### src/rtl/mips_pkg.sv
// Shared definitions for the instruction/data memory arbiter:
// FSM encoding, requester ids and default widths.
package mips_pkg;

  localparam int DEF_ADDR_W      = 32;
  localparam int DEF_DATA_W      = 32;
  localparam int DEF_MEM_LATENCY = 2;
  localparam int LAT_CNT_W       = 4;

  localparam logic [1:0] ST_IDLE = 2'd0;
  localparam logic [1:0] ST_WAIT = 2'd1;
  localparam logic [1:0] ST_DONE = 2'd2;

  typedef enum logic {
    REQ_IF  = 1'b0,
    REQ_MEM = 1'b1
  } req_id_t;

endpackage

### src/rtl/mem_arbiter_if.sv
// Bundle of fetch port, load/store port and RAM port seen by the memory arbiter.
// slave = arbiter side, master = requesters plus RAM side.
interface mem_arbiter_if
  import mips_pkg::*;
#(
  parameter int ADDR_W = DEF_ADDR_W,
  parameter int DATA_W = DEF_DATA_W
);

  logic              if_req;
  logic [ADDR_W-1:0] if_addr;
  logic              if_ready;
  logic [DATA_W-1:0] if_rdata;
  logic              if_stall;

  logic              mem_req;
  logic              mem_we;
  logic [ADDR_W-1:0] mem_addr;
  logic [DATA_W-1:0] mem_wdata;
  logic              mem_ready;
  logic [DATA_W-1:0] mem_rdata;
  logic              mem_stall;

  logic              ram_en;
  logic              ram_we;
  logic [ADDR_W-1:0] ram_addr;
  logic [DATA_W-1:0] ram_wdata;
  logic [DATA_W-1:0] ram_rdata;

  modport slave (
    input  if_req, if_addr, mem_req, mem_we, mem_addr, mem_wdata, ram_rdata,
    output if_ready, if_rdata, if_stall, mem_ready, mem_rdata, mem_stall,
           ram_en, ram_we, ram_addr, ram_wdata
  );

  modport master (
    output if_req, if_addr, mem_req, mem_we, mem_addr, mem_wdata, ram_rdata,
    input  if_ready, if_rdata, if_stall, mem_ready, mem_rdata, mem_stall,
           ram_en, ram_we, ram_addr, ram_wdata
  );

endinterface

### src/rtl/mem_arbiter.sv
// Fetch / load-store arbiter in front of a single-port RAM with fixed read latency.
// Build macro MEM_ARBITER_RR_EN: round-robin on ties instead of fixed load/store priority.
module mem_arbiter
  import mips_pkg::*;
#(
  parameter int ADDR_W      = DEF_ADDR_W,
  parameter int DATA_W      = DEF_DATA_W,
  parameter int MEM_LATENCY = DEF_MEM_LATENCY
) (
  input logic          clock,
  input logic          reset,
  mem_arbiter_if.slave bus
);

  // state | meaning
  // IDLE  | no access in flight
  // WAIT  | RAM strobed, down-counting the read latency
  // DONE  | ready pulsed to the granted requester; next grant may happen here

  localparam logic [LAT_CNT_W-1:0] LAT = LAT_CNT_W'(MEM_LATENCY);

  logic [1:0]           state;
  logic [LAT_CNT_W-1:0] cnt;
  req_id_t              gnt_id;
  logic                 gnt_we;
  logic                 if_ready_q;
  logic                 mem_ready_q;
  logic                 ram_en_q;
  logic                 ram_we_q;
  logic [DATA_W-1:0]    if_rdata_q;
  logic [DATA_W-1:0]    mem_rdata_q;
  logic [DATA_W-1:0]    ram_wdata_q;
  logic [ADDR_W-1:0]    ram_addr_q;
  logic                 if_want;
  logic                 mem_want;
  logic                 can_grant;
  logic                 pick_mem;

  // The requester being answered this cycle does not compete for the next grant.
  assign if_want   = bus.if_req & ~if_ready_q;
  assign mem_want  = bus.mem_req & ~mem_ready_q;
  assign can_grant = ((state == ST_IDLE) || (state == ST_DONE)) && (if_want || mem_want);

`ifdef MEM_ARBITER_RR_EN
  logic last_mem;

  assign pick_mem = mem_want && (!if_want || !last_mem);

  always_ff @(posedge clock or negedge reset) begin
    if (!reset) begin
      last_mem <= 1'b1;
    end else if (can_grant) begin
      last_mem <= pick_mem;
    end
  end
`else
  assign pick_mem = mem_want;
`endif

  always_ff @(posedge clock or negedge reset) begin
    if (!reset) begin
      state       <= ST_IDLE;
      cnt         <= '0;
      gnt_id      <= REQ_IF;
      gnt_we      <= 1'b0;
      if_ready_q  <= 1'b0;
      mem_ready_q <= 1'b0;
      ram_en_q    <= 1'b0;
      ram_we_q    <= 1'b0;
      if_rdata_q  <= '0;
      mem_rdata_q <= '0;
      ram_wdata_q <= '0;
      ram_addr_q  <= '0;
    end else begin
      ram_en_q    <= 1'b0;
      ram_we_q    <= 1'b0;
      if_ready_q  <= 1'b0;
      mem_ready_q <= 1'b0;
      if (state == ST_WAIT) begin
        if (cnt == '0) begin
          state <= ST_DONE;
          if (gnt_id == REQ_MEM) begin
            mem_ready_q <= 1'b1;
            if (!gnt_we) begin
              mem_rdata_q <= bus.ram_rdata;
            end
          end else begin
            if_ready_q <= 1'b1;
            if_rdata_q <= bus.ram_rdata;
          end
        end else begin
          cnt <= cnt - LAT_CNT_W'(1);
        end
      end else if (can_grant) begin
        state       <= ST_WAIT;
        cnt         <= LAT;
        ram_en_q    <= 1'b1;
        gnt_id      <= pick_mem ? REQ_MEM : REQ_IF;
        gnt_we      <= pick_mem & bus.mem_we;
        ram_we_q    <= pick_mem & bus.mem_we;
        ram_addr_q  <= pick_mem ? bus.mem_addr : bus.if_addr;
        ram_wdata_q <= pick_mem ? bus.mem_wdata : '0;
      end else begin
        state <= ST_IDLE;
      end
    end
  end

  assign bus.if_ready  = if_ready_q;
  assign bus.if_rdata  = if_rdata_q;
  assign bus.mem_ready = mem_ready_q;
  assign bus.mem_rdata = mem_rdata_q;
  assign bus.ram_en    = ram_en_q;
  assign bus.ram_we    = ram_we_q;
  assign bus.ram_addr  = ram_addr_q;
  assign bus.ram_wdata = ram_wdata_q;
  assign bus.if_stall  = bus.if_req & ~if_ready_q;
  assign bus.mem_stall = bus.mem_req & ~mem_ready_q;

endmodule

### src/flat_wrapper.sv
// flat-port wrapper written by rule: the top's interface ports become plain ports
module mem_arbiter_flat import mips_pkg::*;
#(
  parameter int ADDR_W      = DEF_ADDR_W,
  parameter int DATA_W      = DEF_DATA_W,
  parameter int MEM_LATENCY = DEF_MEM_LATENCY
)
  (clock, reset, bus_if_req, bus_if_addr, bus_mem_req, bus_mem_we, bus_mem_addr, bus_mem_wdata, bus_ram_rdata, bus_if_ready, bus_if_rdata, bus_if_stall, bus_mem_ready, bus_mem_rdata, bus_mem_stall, bus_ram_en, bus_ram_we, bus_ram_addr, bus_ram_wdata);
  mem_arbiter_if #(.ADDR_W(ADDR_W), .DATA_W(DATA_W)) bus_i ();
  input logic clock;
  input logic reset;
  input wire logic [$bits(bus_i.if_req)-1:0] bus_if_req;
  input wire logic [$bits(bus_i.if_addr)-1:0] bus_if_addr;
  input wire logic [$bits(bus_i.mem_req)-1:0] bus_mem_req;
  input wire logic [$bits(bus_i.mem_we)-1:0] bus_mem_we;
  input wire logic [$bits(bus_i.mem_addr)-1:0] bus_mem_addr;
  input wire logic [$bits(bus_i.mem_wdata)-1:0] bus_mem_wdata;
  input wire logic [$bits(bus_i.ram_rdata)-1:0] bus_ram_rdata;
  output wire logic [$bits(bus_i.if_ready)-1:0] bus_if_ready;
  output wire logic [$bits(bus_i.if_rdata)-1:0] bus_if_rdata;
  output wire logic [$bits(bus_i.if_stall)-1:0] bus_if_stall;
  output wire logic [$bits(bus_i.mem_ready)-1:0] bus_mem_ready;
  output wire logic [$bits(bus_i.mem_rdata)-1:0] bus_mem_rdata;
  output wire logic [$bits(bus_i.mem_stall)-1:0] bus_mem_stall;
  output wire logic [$bits(bus_i.ram_en)-1:0] bus_ram_en;
  output wire logic [$bits(bus_i.ram_we)-1:0] bus_ram_we;
  output wire logic [$bits(bus_i.ram_addr)-1:0] bus_ram_addr;
  output wire logic [$bits(bus_i.ram_wdata)-1:0] bus_ram_wdata;
  assign bus_i.if_req = bus_if_req;
  assign bus_i.if_addr = bus_if_addr;
  assign bus_i.mem_req = bus_mem_req;
  assign bus_i.mem_we = bus_mem_we;
  assign bus_i.mem_addr = bus_mem_addr;
  assign bus_i.mem_wdata = bus_mem_wdata;
  assign bus_i.ram_rdata = bus_ram_rdata;
  assign bus_if_ready = bus_i.if_ready;
  assign bus_if_rdata = bus_i.if_rdata;
  assign bus_if_stall = bus_i.if_stall;
  assign bus_mem_ready = bus_i.mem_ready;
  assign bus_mem_rdata = bus_i.mem_rdata;
  assign bus_mem_stall = bus_i.mem_stall;
  assign bus_ram_en = bus_i.ram_en;
  assign bus_ram_we = bus_i.ram_we;
  assign bus_ram_addr = bus_i.ram_addr;
  assign bus_ram_wdata = bus_i.ram_wdata;
  mem_arbiter #(.ADDR_W(ADDR_W), .DATA_W(DATA_W), .MEM_LATENCY(MEM_LATENCY)) u_core (.clock(clock), .reset(reset), .bus(bus_i));
endmodule
### config.mk
export PLATFORM = asap7
export DESIGN_NAME = mem_arbiter_flat
export DESIGN_NICKNAME = d
export VERILOG_FILES = /design/src/rtl/mips_pkg.sv /design/src/rtl/mem_arbiter_if.sv /design/src/rtl/mem_arbiter.sv /design/src/flat_wrapper.sv
export SDC_FILE = /design/constraint.sdc
export NUM_CORES = 1
export LEC_CHECK = 0
export BUFFER_PORTS_ARGS = -buffer_cell BUFx2_ASAP7_75t_R
export CORE_MARGIN = 2.5
export CORE_UTILIZATION = 55
export CORNER = BC
export DETAILED_ROUTE_END_ITERATION = 10
export PLACE_DENSITY = 0.9
export SLEW_MARGIN = 5
export SYNTH_ARGS = -nofsm -noshare
export SYNTH_HDL_FRONTEND = slang
export SYNTH_SLANG_ARGS = --single-unit
### constraint.sdc
# times in ps, capacitances in fF
create_clock -name clock -period 440 [get_ports clock]
set_input_delay 66 -clock clock [delete_from_list [all_inputs] [get_ports clock]]
set_output_delay 66 -clock clock [all_outputs]
set_load 10 [all_outputs]
==> results of run 1 <==
-- worst paths after layout --
path                                                      start                                    to  slack [ps]  cells after the start
max in group asynchronous                                 reset  u_core.bus.mem_rdata[11]$_DFFE_PN0P_         302                      2
max                              u_core.bus.mem_ready$_DFF_PN0_                         bus_mem_stall         126                      5
min in group asynchronous                                 reset   u_core.bus.ram_wdata[6]$_DFFE_PN0P_          22                      1
min reg2reg                u_core.bus.ram_wdata[16]$_DFFE_PN0P_  u_core.bus.ram_wdata[16]$_DFFE_PN0P_          46                      2
min                                           bus_ram_rdata[15]   u_core.bus.if_rdata[15]$_DFFE_PN0P_          18                      2
max reg2reg                      u_core.bus.mem_ready$_DFF_PN0_             u_core.cnt[0]$_DFFE_PN0P_         146                      7
-- state kept, by name, indices dropped and copies added (netlist names) --
| name | count |
|---|---|
| u_core.bus.ram_en | 1 |
| u_core.bus.mem_ready | 1 |
| u_core.bus.ram_addr | 32 |
| u_core.bus.if_ready | 1 |
| u_core.gnt_we | 1 |
| u_core.bus.if_rdata | 32 |
| u_core.bus.mem_rdata | 32 |
| u_core.cnt | 4 |
| u_core.gnt_id | 1 |
| u_core.bus.ram_wdata | 32 |
| u_core.bus.ram_we | 1 |
| u_core.state | 2 |
-- critical path, stage by stage (launching register included) --
cell and delay, ps:
DFFASRHQNx1 38, BUFx3 28, NAND2x2 23, INVx3 8
BUFx3 28, BUFx2 37
-- metrics by stage --
step	total power, W	std cells	hold WS (ps)
after floorplan	0.00246	778	48.0
after global placement	0.00280	1107	46.0
after detailed placement	0.00282	1107	46.4
after CTS	0.00326	1138	16.5
after global routing	0.00334	1138	14.9
final	0.00325	1138	17.6
-- placed cells by master, fill, tap and decap left out --
master / netlist / final
NOR2x1: 1 / 1
OA21x2: 64 / 64
OA211x2: 2 / 2
BUFx3: 12 / 8
AOI21x1: 1 / 1
BUFx10: 0 / 16
INVx1: 139 / 139
NAND2x2: 1 / 1
OR5x1: 1 / 1
INVx2: 2 / 2
INVx4: 0 / 2
OAI21x1: 1 / 1
BUFx6f: 0 / 1
AND3x1: 36 / 36
INVx3: 1 / 8
AO32x1: 32 / 32
OR3x1: 1 / 1
INVx5: 0 / 4
TIEHIx1: 1 / 140
BUFx8: 0 / 1
BUFx2: 27 / 265
NAND2x1: 4 / 4
OR2x2: 64 / 64
AND4x1: 2 / 2
BUFx4: 0 / 1
OAI22x1: 1 / 1
OR4x1: 1 / 1
AND2x2: 35 / 35
AO21x1: 69 / 69
AND5x2: 1 / 1
DFFASRHQNx1: 140 / 140
-- power by group through the flow --
stage               registers (W)  logic [W]  clock network (W)
finish                   0.000877    0.00193           0.000443
floorplan                0.000877    0.00158                  0
global route             0.000886    0.00199           0.000462
global placement         0.000882    0.00192                  0
detailed placement       0.000888    0.00193                  0
CTS                      0.000878    0.00194           0.000445
-- per-layer routing --
| metal | wire [µm] | track usage, % |
|---|---|---|
| M6 | 0 | 0 |
| M5 | 222 | 5.18 |
| M7 | 0 | 0 |
| M3 | 1090 | 16.5 |
| M4 | 487 | 7.90 |
| M2 | 739 | 17.1 |
-- cell type report --
cell class	count	area [µm²]	area share, %
inverter	142	6.27	5.09
tap	94	2.74	2.23
clock inverter	13	1.09	0.888
multi-input combinational	317	30.1	24.5
sequential	140	53.1	43.1
clock buffer	18	3.54	2.88
timing repair buffer	274	20.2	16.4
tie	140	6.12	4.97
-- cell families after synthesis --
| kind of cell | after synthesis |
|---|---|
| and+or+nand+nor | 147 |
| other | 1 |
| buffers and inverters | 181 |
| DFF | 140 |
| AOI/OAI and AO/OA | 170 |
==> results.json, run 1 <==
{
  "cts_tree": "done",
  "cts_hold_buffers": 0,
  "netSwitchingPower_w": 0.00154,
  "clkSinkCount": 140,
  "final-setup-viol-count": 0,
  "tightest_slew_ps": 223,
  "hold_viol": 0,
  "setup_ws_ps": 126,
  "num_vias": 7294,
  "intPower_w": 0.00170,
  "synth-seq-area-share_pct": 57.4,
  "core_um2": 164,
  "cts_made_buffers": 17,
  "clk_pin_slew_ps": 13,
  "synth_top_area_share_pct": 57.4,
  "start_util_pct": 56.5,
  "utilization_pct": 75.2,
  "insertion_delay_ps": 60,
  "synthSimpleGateAreaFrac_pct": 14.3,
  "layout_worst_path_cycle_share_pct": 71.4,
  "vdd_ir_drop_max_mv": 7.02,
  "status": "finished clean",
  "synth_compound_area_share_pct": 18.3,
  "gp_congestion": 0.579,
  "cts_setup_buffers": 0,
  "grt_pass1_vias": 6921,
  "drive_gt1_share_pct": 45.5,
  "critPathKind": "register to primary output",
  "cap_viol_max_count": 0,
  "post_dp_cell_area_um2": 118,
  "grt_usage_pct": 9.33,
  "syn_area_um2": 92.5,
  "crit_arrival_ps": 248,
  "leakage_nw": 59.0,
  "synthArstFlopShare_pct": 100,
  "finalCriticalPeriod_ps": 314,
  "drt_wl_total_um": 2540,
  "fmax_mhz": 3180,
  "die_h_um": 18.0,
  "final.fill_count": 844,
  "ys.warnings.count": 1,
  "pwr-share-comb_pct": 59.4,
  "port_buffers": 266,
  "synth_common_cells": "DFFASRHQNx1, INVx1, AO21x1",
  "wl_per_cell_um": 2.23,
  "grt_max_degree": 75,
  "synth_seq_cells": 140,
  "ys_types": 25,
  "rsz0062_at_grt": "false",
  "fin_setup_tns_ps": 0,
  "clockBufferDepth": 2,
  "slew_headroom_pct": 30.4,
  "drc": 0,
  "vias_per_cell": 6.41,
  "final_nets": 1165,
  "synth_xor_area_share_pct": 0,
  "synthTopCellsByArea": "DFFASRHQNx1, OA21x2, INVx1",
  "clock_skew_ps": 3.41,
  "synth_ff_type": "DFFASRHQNx1",
  "switching_share_pct": 47.5,
  "synthAdderAreaFrac_pct": 0,
  "hp-class": "primary input to register",
  "ioPinCount": 267,
  "diodes": 0,
  "crit_required_ps": 374,
  "cts-root-buf": "BUFx4",
  "grt_pass1_wl_um": 3790,
  "slew_viol_final": 0,
  "ctsResizeCount": 0,
  "hpwl_um": 2000,
  "syn_to_final_growth_pct": 33.1,
  "die_area_um2": 323,
  "firstDrtPassIters": 4,
  "drtIter0Drc": 251,
  "synth_comb_area_leader": "compound AO/OA/AOI/OAI gates",
  "rows": 47,
  "p_per_area_nw_per_um2": 26400,
  "worstPathMaxFanout": 35,
  "yosysMostFrequentCell": "DFFASRHQNx1",
  "sequentialPowerShare_pct": 27.0,
  "overflow": 0,
  "cts-htree-levels": 4,
  "synth_top_cell_by_area": "DFFASRHQNx1",
  "synthCells": 639,
  "pwr-share-clk_pct": 13.6,
  "fin_area_um2": 123,
  "die_w_um": 18.0,
  "postSynthAreaPerCell_um2": 0.145,
  "dp_slack_ps": 122,
  "postRouteAntennaNets": 0,
  "critPathLaunchType": "register",
  "crit_path_end_kind": "primary output"
}
Note: power is estimated with default switching activity, not from simulation.
==> run 2: changes to the inputs <==
CORE_UTILIZATION = 51   (was 55)
PLACE_DENSITY = 0.85   (was 0.9)
clock period = 300 ps   (was 440 ps; I/O delays follow)
==> results.json, run 2 (same netlist as run 1, synthesis figures left out) <==
{
  "fmax_mhz": 4010,
  "final_common_cell": "BUFx2",
  "vdd_ir_drop_max_mv": 8.35,
  "final_cell_mix": "BUFx2, DFFASRHQNx1, TIEHIx1",
  "ioPinCount": 267,
  "core_um2": 177,
  "post_dp_cell_area_um2": 119,
  "finalCriticalPeriod_ps": 249,
  "cts-htree-levels": 4,
  "sequentialPowerShare_pct": 26.6,
  "p_per_area_nw_per_um2": 37600,
  "die_w_um": 18.5,
  "port_buffers": 266,
  "cts_tree": "done",
  "clkSinkCount": 140,
  "seqCellArea_um2": 53.1,
  "drtIter0Drc": 246,
  "cap_viol_max_count": 0,
  "pwr-share-clk_pct": 14.5,
  "die_area_um2": 341,
  "vias_per_cell": 6.31,
  "path_cells": "NAND2x2 > INVx3 > BUFx3 > BUFx2",
  "intPower_w": 0.00258,
  "crit_arrival_ps": 204,
  "critPathSlowestCell": "DFFASRHQNx1",
  "r2r-start": "u_core.state[0]$_DFFE_PN0P_",
  "diodes": 0,
  "overflow": 0,
  "multi_input_area_um2": 30.1,
  "critPathLaunchType": "register",
  "hp-class": "primary input to asynchronous set/reset pin",
  "final-setup-viol-count": 0,
  "drt_wl_total_um": 2710,
  "insertion_delay_ps": 62,
  "grt_usage_pct": 9.51,
  "rr_endpoint": "u_core.bus.ram_addr[25]$_DFFE_PN0P_",
  "grt_max_degree": 69,
  "wl_per_cell_um": 2.23,
  "tightest_slew_ps": 141,
  "leakage_nw": 62.6,
  "cp_top_family": "buffers and inverters",
  "rows": 49,
  "crit_buf_inv": 3,
  "hold_viol": 0,
  "fin_setup_tns_ps": 0,
  "num_vias": 7653,
  "reg2reg_slack_ps": 74,
  "critPathKind": "register to primary output",
  "netSwitchingPower_w": 0.00227,
  "gp_congestion": 0.577,
  "final.fill_count": 863,
  "start_util_pct": 52.2,
  "drive_gt1_share_pct": 48.9,
  "drc": 0,
  "crit_path_end_kind": "primary output",
  "dp_slack_ps": 81.8,
  "setup_ws_ps": 50.5,
  "grt_pass1_vias": 7196,
  "die_h_um": 18.5,
  "clockBufferDepth": 2,
  "clock_skew_ps": 5.16,
  "slew_viol_final": 0,
  "switching_share_pct": 46.8,
  "crit_required_ps": 255,
  "hpwl_um": 1990,
  "cts-root-buf": "BUFx4",
  "worstPathMaxFanout": 35,
  "clk_pin_slew_ps": 13,
  "final_nets": 1235,
  "grt_pass1_wl_um": 4090,
  "fin_area_um2": 129,
  "slew_headroom_pct": 55.9,
  "reg2regPathDepth": 5,
  "whs_ps": 3.52,
  "status": "finished clean",
  "cts_made_buffers": 17,
  "slowest_delay_ps": 49,
  "firstDrtPassIters": 4,
  "pwr-share-comb_pct": 58.9,
  "postRouteAntennaNets": 0,
  "rsz0062_at_grt": "false",
  "layout_worst_path_cycle_share_pct": 83.2,
  "syn_to_final_growth_pct": 39.2
}
==> run 2: changes by cell type in the layout (fill, tap and decap cells not counted) <==
cell | previous run | this run
BUFx2 | 265 | 332
INVx3 | 8 | 7
BUFx12 | 0 | 3
INVx5 | 4 | 1
BUFx3 | 8 | 12
==> run 2: power groups by stage <==
stage	clock [W]	combinational, W	sequential (W)
floorplan	0	0.00232	0.00129
global placement	0	0.00282	0.00130
detailed placement	0	0.00283	0.00130
CTS	0.000705	0.00286	0.00129
global route	0.000730	0.00294	0.00130
finish	0.000701	0.00285	0.00129
==> run 2: timing repair <==
item                       4_1_cts  5_1_grt
hold buffers                    65        1
setup endpoints to repair        0        0
setup buffers                    0        0
resized for setup                0        0
hold endpoints to repair        97        4
==> run 2: final cells by class <==
cell class	count	area share, %
clock buffers	22	3.35
clock inverters	9	0.555
inverters	142	4.87
multi-input cells	317	23.4
flip-flops and latches	140	41.2
well taps	98	2.22
tie cells	140	4.75
repair buffers	344	19.7
==> run 2: worst max-delay path by stage <==
stage | end | slack [ps] | cells past startpoint | startpoint
final | bus_mem_stall | 51 | 4 | u_core.bus.mem_ready$_DFF_PN0_
after global routing | bus_mem_stall | 42 | 4 | u_core.bus.mem_ready$_DFF_PN0_
after CTS | bus_mem_stall | 51 | 4 | u_core.bus.mem_ready$_DFF_PN0_
after detailed placement | u_core.bus.ram_addr[10]$_DFFE_PN0P_ | 82 | 5 | u_core.state[0]$_DFFE_PN0P_
after global placement | u_core.bus.ram_addr[26]$_DFFE_PN0P_ | 82 | 5 | u_core.state[0]$_DFFE_PN0P_
after floorplan | u_core.bus.mem_rdata[10]$_DFFE_PN0P_ | 113 | 5 | u_core.cnt[0]$_DFFE_PN0P_
==> run 2: worst register-to-register path, delay by kind of cell, from the launching register on <==
| kind | cells | stage delay [ps] |
|---|---|---|
| flops | 1 | 48 |
| compound gates | 2 | 33 |
| buf+inv | 2 | 82 |
| simple gates | 1 | 49 |
==> run 2: layer usage <==
layer,GRT usage [%],routed length (µm),part of all wire (%)
M2,18.0,795,29
M4,7.91,535,20
M7,0,0,0
M6,0,0,0
M5,4.96,225,8.3
M3,16.6,1150,42
==> run 2: metrics by stage <==
step | utilization, % | cells | power [W]
after floorplan | - | 778 | 0.00360
final | 72.7 | 1212 | 0.00484
after global placement | 67.1 | 1115 | 0.00412
after global routing | 72.7 | 1212 | 0.00498
after detailed placement | 67.1 | 1115 | 0.00414
after CTS | 72.6 | 1211 | 0.00485
==> run 3: changes to the inputs <==
ABC_AREA = 1   (was unset)
CORE_UTILIZATION = 53   (was 51)
PLACE_DENSITY = 0.86   (was 0.85)
clock period = 254 ps   (was 300 ps; I/O delays follow)
==> results.json, run 3 <==
{
  "status": "finished clean",
  "drive_gt1_share_pct": 36.5,
  "tightest_slew_ps": 158,
  "final_common_cell": "BUFx2",
  "synth-seq-area-share_pct": 50.6,
  "cts_made_buffers": 17,
  "postSynthAreaPerCell_um2": 0.146,
  "grt_usage_pct": 9.21,
  "crit_arrival_ps": 184,
  "clockBufferDepth": 2,
  "die_h_um": 19.1,
  "postRouteAntennaNets": 0,
  "fin_setup_tns_ps": 0,
  "fmax_mhz": 4500,
  "ys_types": 23,
  "overflow": 0,
  "yosysMostFrequentCell": "INVx1",
  "slew_viol_final": 0,
  "diodes": 0,
  "crit_required_ps": 216,
  "synthArstFlopShare_pct": 100,
  "cap_viol_max_count": 0,
  "clkSinkCount": 140,
  "final.fill_count": 894,
  "layout_worst_path_cycle_share_pct": 87.5,
  "critPathLaunchType": "register",
  "hold_viol": 0,
  "hpwl_um": 2140,
  "cts-root-buf": "BUFx4",
  "drtIter0Drc": 142,
  "synth_seq_cells": 140,
  "finalCriticalPeriod_ps": 222,
  "crit_path_end_kind": "primary output",
  "crit_start": "u_core.bus.mem_ready$_DFF_PN0_",
  "cp_top_family": "flip-flops",
  "ioPinCount": 267,
  "die_area_um2": 363,
  "vias_per_cell": 6.10,
  "synth_top_cell_by_area": "DFFASRHQNx1",
  "wl_per_cell_um": 2.15,
  "grt_pass1_wl_um": 4230,
  "critPathKind": "register to primary output",
  "cts-htree-levels": 4,
  "rsz0062_at_grt": "false",
  "crit_buf_inv": 2,
  "vdd_ir_drop_max_mv": 11.1,
  "hp-class": "primary input to register",
  "drc": 0,
  "synth_ff_type": "DFFASRHQNx1",
  "worstPathMaxFanout": 14,
  "grt_pass1_vias": 7866,
  "num_vias": 8226,
  "cts_tree": "done",
  "start_util_pct": 54.4,
  "final-setup-viol-count": 0,
  "final_cell_mix": "BUFx2, INVx1, DFFASRHQNx1, TIEHIx1, NOR2x1",
  "rows": 51,
  "path_cells": "NAND2x2 > INVx1 > BUFx2",
  "gp_congestion": 0.568,
  "p_per_area_nw_per_um2": 41700,
  "multi_input_area_um2": 39.5,
  "min-delay-start": "bus_mem_wdata[5]",
  "finalPower_w": 0.00605,
  "drt_wl_total_um": 2890,
  "clk_pin_slew_ps": 13,
  "syn_to_final_growth_pct": 38.3,
  "insertion_delay_ps": 61,
  "grt_max_degree": 67,
  "slowest_delay_ps": 49,
  "ys.warnings.count": 1,
  "synthTopCellsByArea": "DFFASRHQNx1, NOR2x1, AOI21x1",
  "clock_skew_ps": 3.29,
  "firstDrtPassIters": 4,
  "leakage_nw": 63.0,
  "synth_top_area_share_pct": 50.6,
  "final_nets": 1366,
  "slew_headroom_pct": 50.7,
  "synth_common_cells": "INVx1, DFFASRHQNx1, NOR2x1",
  "r2r-start": "u_core.bus.mem_ready$_DFF_PN0_",
  "synthCells": 717,
  "core_um2": 193,
  "ctsResizeCount": 0,
  "port_buffers": 266,
  "critPathSlowestCell": "DFFASRHQNx1",
  "die_w_um": 19.1,
  "seqCellArea_um2": 53.1,
  "syn_area_um2": 105
}
run 3: changes by cell type after synthesis, sizes merged, moves of 33 or more:
cell	delta
AND3	-35
OAI21	+35
AOI21	+67
AO21	-35
OR2	-64
INV	+34
AND2	-33
OA21	-63
NOR2	+104
NAND2	+40
NOR3	+33
run 3: worst register-to-register path, stage delays in order, from the launching register on:
cell and delay [ps]:
DFFASRHQNx1 49, NAND2x2 32, NOR2x1 71, AND2x2 47, AO21x1 16
run 3: path summary, 6_finish.rpt:
| kind | end | slack (ps) | cells past startpoint |
|---|---|---|---|
| max in group asynchronous | u_core.bus.ram_wdata[21]$_DFFE_PN0P_ | 164 | 3 |
| min | u_core.bus.ram_wdata[5]$_DFFE_PN0P_ | 2 | 3 |
| max reg2reg | u_core.gnt_we$_DFFE_PN0P_ | 32 | 4 |
| min in group asynchronous | u_core.bus.ram_addr[9]$_DFFE_PN0P_ | 10 | 2 |
| max | bus_mem_stall | 32 | 3 |
| min reg2reg | u_core.bus.if_rdata[21]$_DFFE_PN0P_ | 40 | 1 |
run 3: cells by family (layout without fill, tap and decap cells):
kind of cell           count (synthesis)  count (layout)  synth area share, %
DFF                                  140             140                 50.6
buffers and inverters                217             607                 11.7
AOI/OAI and AO/OA                    171             171                 18.5
other                                  1             140               0.0417
and+or+nand+nor                      188             188                 19.1
run 3: area by class of cell:
class                   instances  area share [%]
well taps                     102            2.05
inverters                     176            5.35
multi-input cells             359            27.2
tie cells                     140            4.22
flip-flops and latches        140            36.6
repair buffers                399            20.5
clock buffers                  20            2.77
clock inverters                12            1.25
run 3: metal layers:
layer / vias to the layer above / global-route usage (%) / routed length, µm
M1: 3075 / - / -
M2: 4303 / 16.2 / 792
M3: 666 / 19.1 / 1450
M4: 182 / 5.09 / 402
M5: 0 / 4.78 / 246
M6: 0 / 0 / 0
M7: - / 0 / 0
run 3: metrics by stage:
stage	instances	util (%)	worst slack, ps	cell area, µm²	hold slack [ps]
final	1348	75.3	31.6	145	2.22
after global routing	1348	75.3	23.2	145	-0.153
after CTS	1325	74.4	31.4	143	0.0192
after detailed placement	1202	67.9	46.5	131	39.4
after global placement	1202	67.9	48.1	131	39.0
after floorplan	856	-	67.8	111	21.2
run 3: repair_timing:
item,4_1_cts,5_1_grt
setup buffers,0,0
hold buffers,91,23
endpoints found under the hold margin,113,23
run 3: where the power goes:
part / total, W / internal (W) / switching (W)
registers: 0.00169 / 0.00144 / 0.000250
logic: 0.00351 / 0.000954 / 0.00255
clock network: 0.000850 / 0.000476 / 0.000374
total: 0.00605 / 0.00287 / 0.00318
